### src/rtl/regfile_mp.sv
`default_nettype none
// ============================================================================
// regfile_mp : multi-read-port register file with write bypass, port-1
//              write priority and a post-reset zeroing scrub.
// Revision   : 1.0
// ============================================================================
module regfile_mp #(
  parameter int WIDTH    = 32,
  parameter int DEPTH    = 32,
  parameter int NREAD    = 2,
  parameter int BYPASS   = 1,
  parameter int ZERO_REG = 1,
  parameter int RET_REG  = 3,
  localparam int AW      = $clog2(DEPTH)
) (
  input  logic                   clk,
  input  logic                   rst_n,
  input  logic [NREAD*AW-1:0]    raddr,
  output logic [NREAD*WIDTH-1:0] rdata,
  input  logic                   wen0,
  input  logic [AW-1:0]          waddr0,
  input  logic [WIDTH-1:0]       wdata0,
  input  logic                   wen1,
  input  logic [AW-1:0]          waddr1,
  input  logic [WIDTH-1:0]       wdata1,
  output logic                   busy,
  output logic [WIDTH-1:0]       ret_val
);

  localparam logic [AW-1:0] RET_IDX   = AW'(RET_REG);
  localparam logic [AW-1:0] LAST_IDX  = AW'(DEPTH - 1);
  localparam bit            ZERO_EN   = (ZERO_REG != 0);
  localparam bit            BYPASS_EN = (BYPASS != 0);

  typedef enum logic [1:0] {
    ST_RESET = 2'd0,
    ST_CLEAR = 2'd1,
    ST_READY = 2'd2
  } state_t;

  state_t           state;
  logic [AW-1:0]    scrub_cnt;
  logic [WIDTH-1:0] mem [DEPTH];
  logic [WIDTH-1:0] sel [NREAD];
  logic             we0;
  logic             we1;

  // Port 1 wins an address collision, so port 0 backs off when they match.
  assign we0 = wen0 && !(ZERO_EN && (waddr0 == '0)) && !(wen1 && (waddr1 == waddr0));
  assign we1 = wen1 && !(ZERO_EN && (waddr1 == '0));

  // The first edge out of reset already clears entry 0, so the scrub
  // takes exactly DEPTH edges.
  always_ff @(posedge clk) begin
    if (!rst_n) begin
      state     <= ST_RESET;
      scrub_cnt <= '0;
      busy      <= 1'b1;
    end else begin
      case (state)
        ST_RESET, ST_CLEAR: begin
          mem[scrub_cnt] <= '0;
          scrub_cnt      <= scrub_cnt + AW'(1);
          if (scrub_cnt == LAST_IDX) begin
            state <= ST_READY;
            busy  <= 1'b0;
          end else begin
            state <= ST_CLEAR;
          end
        end
        ST_READY: begin
          if (we0) mem[waddr0] <= wdata0;
          if (we1) mem[waddr1] <= wdata1;
        end
        default: begin
          state     <= ST_RESET;
          scrub_cnt <= '0;
          busy      <= 1'b1;
        end
      endcase
    end
  end

  generate
    for (genvar i = 0; i < NREAD; i++) begin : g_rd
      logic [AW-1:0] ra;
      assign ra = raddr[i*AW +: AW];
      assign sel[i] = (ZERO_EN && (ra == '0))                 ? '0     :
                      (BYPASS_EN && wen1 && (waddr1 == ra))   ? wdata1 :
                      (BYPASS_EN && wen0 && (waddr0 == ra))   ? wdata0 :
                                                                mem[ra];
    end
  endgenerate

  always_ff @(posedge clk) begin
    if (!rst_n || busy) begin
      rdata <= '0;
    end else begin
      for (int i = 0; i < NREAD; i++) begin
        rdata[i*WIDTH +: WIDTH] <= sel[i];
      end
    end
  end

  assign ret_val = busy ? '0 : mem[RET_IDX];

endmodule
`default_nettype wire

### config.mk
export PLATFORM = asap7
export DESIGN_NAME = regfile_mp
export DESIGN_NICKNAME = d
export VERILOG_FILES = /design/src/rtl/regfile_mp.sv
export SDC_FILE = /design/constraint.sdc
export NUM_CORES = 2
export LEC_CHECK = 0
export BUFFER_PORTS_ARGS = -buffer_cell BUFx2_ASAP7_75t_R
export CAP_MARGIN = 20
export CORE_ASPECT_RATIO = 1.4
export CORE_MARGIN = 0.5
export CORE_UTILIZATION = 55
export CORNER = WC
export CTS_CLUSTER_SIZE = 16
export DETAILED_ROUTE_END_ITERATION = 16
export PLACE_DENSITY_LB_ADDON = 0.2
export SETUP_SLACK_MARGIN = 30.0
export SLEW_MARGIN = 20
export SYNTH_ARGS = -nofsm -noshare
export SYNTH_HDL_FRONTEND = slang
export SYNTH_SLANG_ARGS = --single-unit
### constraint.sdc
# times in ps, capacitances in fF
create_clock -name clk -period 667 [get_ports clk]
set_input_delay 133.4 -clock clk [delete_from_list [all_inputs] [get_ports clk]]
set_output_delay 133.4 -clock clk [all_outputs]
set_load 1 [all_outputs]
-- Yosys cells after proc, flatten, opt, wreduce, memory -nomap -nowiden
Memories as Yosys holds them, arrays and structs flattened.
Index checks and enable logic that the tools add are counted.
- add/subtract/negate cells: 1
- multiply operators: 0
- div/mod/pow operators: 0
- order comparisons: 0
- eq/ne operators: 9
- shift operators: 0
- mux-type cells: 24
- bitwise logic cells: 1
- reduce and logical (&&, ||, !) cells: 23
- operators with widths (cell ; count):
    two-way mux 32 bit ; 6
    OR reduction 32 bit ; 1
    == test 5 bit ; 5
    logical NOT 5 bit ; 4
    two-way mux 1 bit ; 13
    case mux 5 bit (2 select lines) ; 1
    logical AND 1 bit ; 8
    OR reduction 2 bit ; 3
    adder 5 x 1 -> 5 bit, second input constant ; 1
    == test 5 bit, second input constant ; 1
    two-way mux 5 bit ; 1
    logical NOT 1 bit ; 4
    case mux 2 bit (2 select lines) ; 1
    == test 2 x 1 -> 1 bit, second input constant ; 1
    == test 2 bit, second input constant ; 1
    logical NOT 2 bit ; 1
    two-way mux 2 bit ; 1
    != test 2 bit, second input constant ; 1
    case mux 1 bit (2 select lines) ; 1
    AND reduction 2 bit ; 1
    logical OR 1 bit ; 1
    inverter 1 bit ; 1
- flip-flop bits (word level): 72
- latch bits: 0
- RAM bits: 1024
- ROM bits: 0
- input port bits: 88
- output and inout port bits: 97
- word-level logic and storage cells: 64
- memories: 1
- memory list (name ; depth ; bits a word ; rd ports ; clocked after memory_dff ; wr ports ; line ; RTL):
    mem ; 32 ; 32 ; 3 ; 0 ; 2 ; 43 ; logic [WIDTH-1:0] mem [DEPTH];

-- Logic depth before layout (Yosys ltp)
- depth in word-level cells: 10
- gate-level depth with buffers: 13
- mapped depth without buffers: 7

-- Least setup slack after synthesis
Ideal clock, no wire load.
- path kind: input -> register
- from: in waddr0[0]
- to: mem mem[2][11]
- setup time: 27.3 ps
- arrival time: 631.0 ps
- required time: 639.7 ps
- path slack: 8.7 ps
- cell stages on the path: 13
- buffers on the path: 6
- cells stage by stage: BUFx3 XOR2x2 OR4x1 BUFx6f OA21x2 AO32x1 BUFx6f OA21x2 BUFx6f BUFx2 NAND2x1 OA211x2 BUFx3
- RTL lines (element ; line ; RTL):
    from (decl) ; 21 ; input logic [AW-1:0] waddr0,
    to (decl) ; 43 ;

==> impl_metrics.env <==
export IMPL_status="finished, final reports clean"
export IMPL_r2r_cells=9
export IMPL_clkLatencyLatePin_ps=138
export IMPL_ioPinCount=185
export IMPL_tightest_slew_ps=248.9
export IMPL_max_vdd_ir_drop_uv=3858
export IMPL_min_period_ps=610.3
export IMPL_cts_buffers=78
export IMPL_total_power_uw=4224
export IMPL_drv_slew=0
export IMPL_cp_top_family="compound AO/OA/AOI/OAI gates"
export IMPL_max_clock_path_buffers=3
export IMPL_period_share_pct=91.50
export IMPL_fmax_mhz=1638
export IMPL_synthXorXnorAreaFrac_pct=0.3063
export IMPL_dr_pass1_iters=7
export IMPL_drt_iter0_markers=2848
export IMPL_maxUsedRoutingLayer="M7"
export IMPL_via_per_inst=10.06
export IMPL_initial_core_util_pct=55.15
export IMPL_hold_slack_ps=57.05
export IMPL_path_cells="INVx1 -> AND5x1 -> OA21x2 -> AO32x2 -> BUFx6f -> NAND2x1 -> NAND2x1 -> BUFx6f -> OA222x2"
export IMPL_root_buffer="BUFx16f"
export IMPL_grt_max_degree=68
export IMPL_critPathLaunchType="flop"
export IMPL_drc=0
export IMPL_async_flop_share_pct=0
export IMPL_vias=89310
export IMPL_antenna_cells=0
export IMPL_cap_violations=0
export IMPL_synth_area_per_cell_um2=0.1228
export IMPL_wire_per_inst_um=4.016
export IMPL_mostFrequentLayoutCells="1096 x DFFHQNx1, 1087 x NAND2x1, 1025 x OA211x2"
export IMPL_finalHoldViolCount=0
export IMPL_dieArea_um2=1994
export IMPL_synthAdderAreaFrac_pct=0
export IMPL_synthesis_nets=8614
export IMPL_ctsHoldBuffers=0
export IMPL_clkTransAtPathRegs_ps=20
export IMPL_die_w_um=37.88
export IMPL_synth_area_um2=1047
export IMPL_syn_inst=8526
export IMPL_p_leak_uw=15.30
export IMPL_gr_total_overflow=0
export IMPL_relSlewSlack_pct=22.21
export IMPL_syn_to_final_growth_pct=5.385
export IMPL_m3_length_mm=17.24
export IMPL_yosysWarnings=1
export IMPL_core_um2=1899
export IMPL_worstPathRequired_ps=773
export IMPL_hold_path_depth=2
export IMPL_ff_latch_area_um2=319.6
export IMPL_io_buffers=184
export IMPL_final_nets=8483
export IMPL_dpl_hpwl_mm=26.01
export IMPL_drive_above_1_share_pct=38.58
export IMPL_cp_end_kind="flop"
export IMPL_cts_sinks=1096
export IMPL_h_tree_depth=3
export IMPL_rsz0062_at_grt="no"
export IMPL_path_depth=9
export IMPL_fillers=9913
export IMPL_cts_resized=0
export IMPL_cpPeakStageDelay_ps=99
export IMPL_fin_worst_skew_ps=15.60
export IMPL_synth_comb_area_leader="compound AO/OA/AOI/OAI gates"
export IMPL_min_path_type="in2reg"
export IMPL_crit_arrival_ps=716
export IMPL_crit_buf_inv=3
export IMPL_power_density_nw_per_um2=3827
export IMPL_drtAntennaViolNets=0
export IMPL_synth_compound_area_share_pct=38.39
export IMPL_grt_pass1_wl_mm=49.24
export IMPL_synth_flop_cell="DFFHQNx1"
export IMPL_synth_cell_type_count=39
export IMPL_drt_m2_wl_mm=10.51
export IMPL_wl_m4_mm=6.583
export IMPL_cts_tree="done"
export IMPL_finalSetupViolations=0
export IMPL_seq_area_frac_synth_pct=30.51
export IMPL_num_rows=191
export IMPL_first_global_vias=74860
export IMPL_multi_input_area_um2=610.2
export IMPL_die_h_um=52.63
export IMPL_synthSimpleGateAreaFrac_pct=19.55
export IMPL_slowest_stage="AND5x1"
export IMPL_cts_setup_buffers=0
export IMPL_wl_mm=35.66
export IMPL_grtUsageTotal_pct=20.53
export IMPL_cp_max_fo=16
export IMPL_place_congestion=0.6707
export IMPL_critical_path_class="reg2reg"
export IMPL_ys_ff_latch=1096
export IMPL_final_common_cell="DFFHQNx1"
## power by group
| part | switching (uW) | internal [uW] |
|---|---|---|
| registers | 129 | 1750 |
| clock network | 576 | 939 |
| logic | 394 | 423 |
## Yosys cell counts (38+ instances only)
| cell type | count | area share (%) |
|---|---|---|
| AND2x2 | 316 | 2.6 |
| AND3x1 | 157 | 1.3 |
| AND4x1 | 106 | 1.0 |
| AO21x1 | 378 | 3.2 |
| AO22x1 | 38 | 0.48 |
| AOI21x1 | 483 | 5.4 |
| AOI221x1 | 64 | 1.2 |
| AOI22x1 | 71 | 0.99 |
| BUFx2 | 1008 | 7.0 |
| BUFx3 | 124 | 1.0 |
| DFFHQNx1 | 1096 | 31 |
| INVx1 | 727 | 3.0 |
| NAND2x1 | 1090 | 9.1 |
| NOR2x1 | 187 | 1.6 |
| OA211x2 | 1025 | 11 |
| OA21x2 | 425 | 4.1 |
| OA222x2 | 218 | 3.6 |
| OA33x2 | 54 | 0.75 |
| OAI22x1 | 381 | 5.3 |
| OR2x2 | 86 | 0.72 |
| OR3x1 | 233 | 1.9 |
| OR5x1 | 58 | 0.65 |
## sequential cells by signal, indices dropped and copies added (netlist names)
name,flops
mem,1024
state,2
scrub_cnt,5
busy,1
rdata,64
## area by class of cell
class                           instances  area share [%]
Multi-Input combinational cell       5559           55.29
Sequential cell                      1096           28.96
Timing Repair Buffer                  933           8.345
Clock buffer                           82           3.154
Inverter                              727           2.906
Tap cell                              478           1.263
Clock inverter                          4         0.08983
## cells by family after synthesis
family / after synthesis
AO/OA/AOI/OAI: 3254
AND/OR/NAND/NOR: 2285
buffers and inverters: 1871
flip-flops: 1096
XOR/XNOR: 20
## metrics by stage
stage / std cells / util [%] / worst slack (ps) / TNS [ps] / cell area (um2)
finish: 8879 / 58.12 / 56.67 / 0 / 1104
global route: 8879 / 58.12 / 48.68 / 0 / 1104
CTS: 8877 / 58.10 / 52.41 / 0 / 1103
detailed placement: 8791 / 56.21 / -41.76 / -18366 / 1068
global placement: 8791 / 56.21 / -38.08 / -12816 / 1068
floorplan: 8526 / - / 25.09 / 0 / 1049
## per-layer routing
metal	up-vias	GRT usage (%)
M1	30170	-
M2	48710	43.84
M3	9327	42.21
M4	1049	9.362
M5	43	4.698
M6	4	0.04700
M7	-	0.06885
## path summary, 6_finish.rpt
check / endpoint / startpoint / slack, ps
setup / recovery: mem[26][19]$_DFFE_PP_ / state[1]$_SDFFE_PN0N_ / 57
hold / removal: rdata[60]$_SDFF_PP0_ / wdata0[28] / 57
setup reg to reg: mem[26][19]$_DFFE_PP_ / state[1]$_SDFFE_PN0N_ / 57
hold reg to reg: mem[28][16]$_DFFE_PP_ / mem[28][16]$_DFFE_PP_ / 78
No activity file was read; power rests on OpenSTA's default activity.
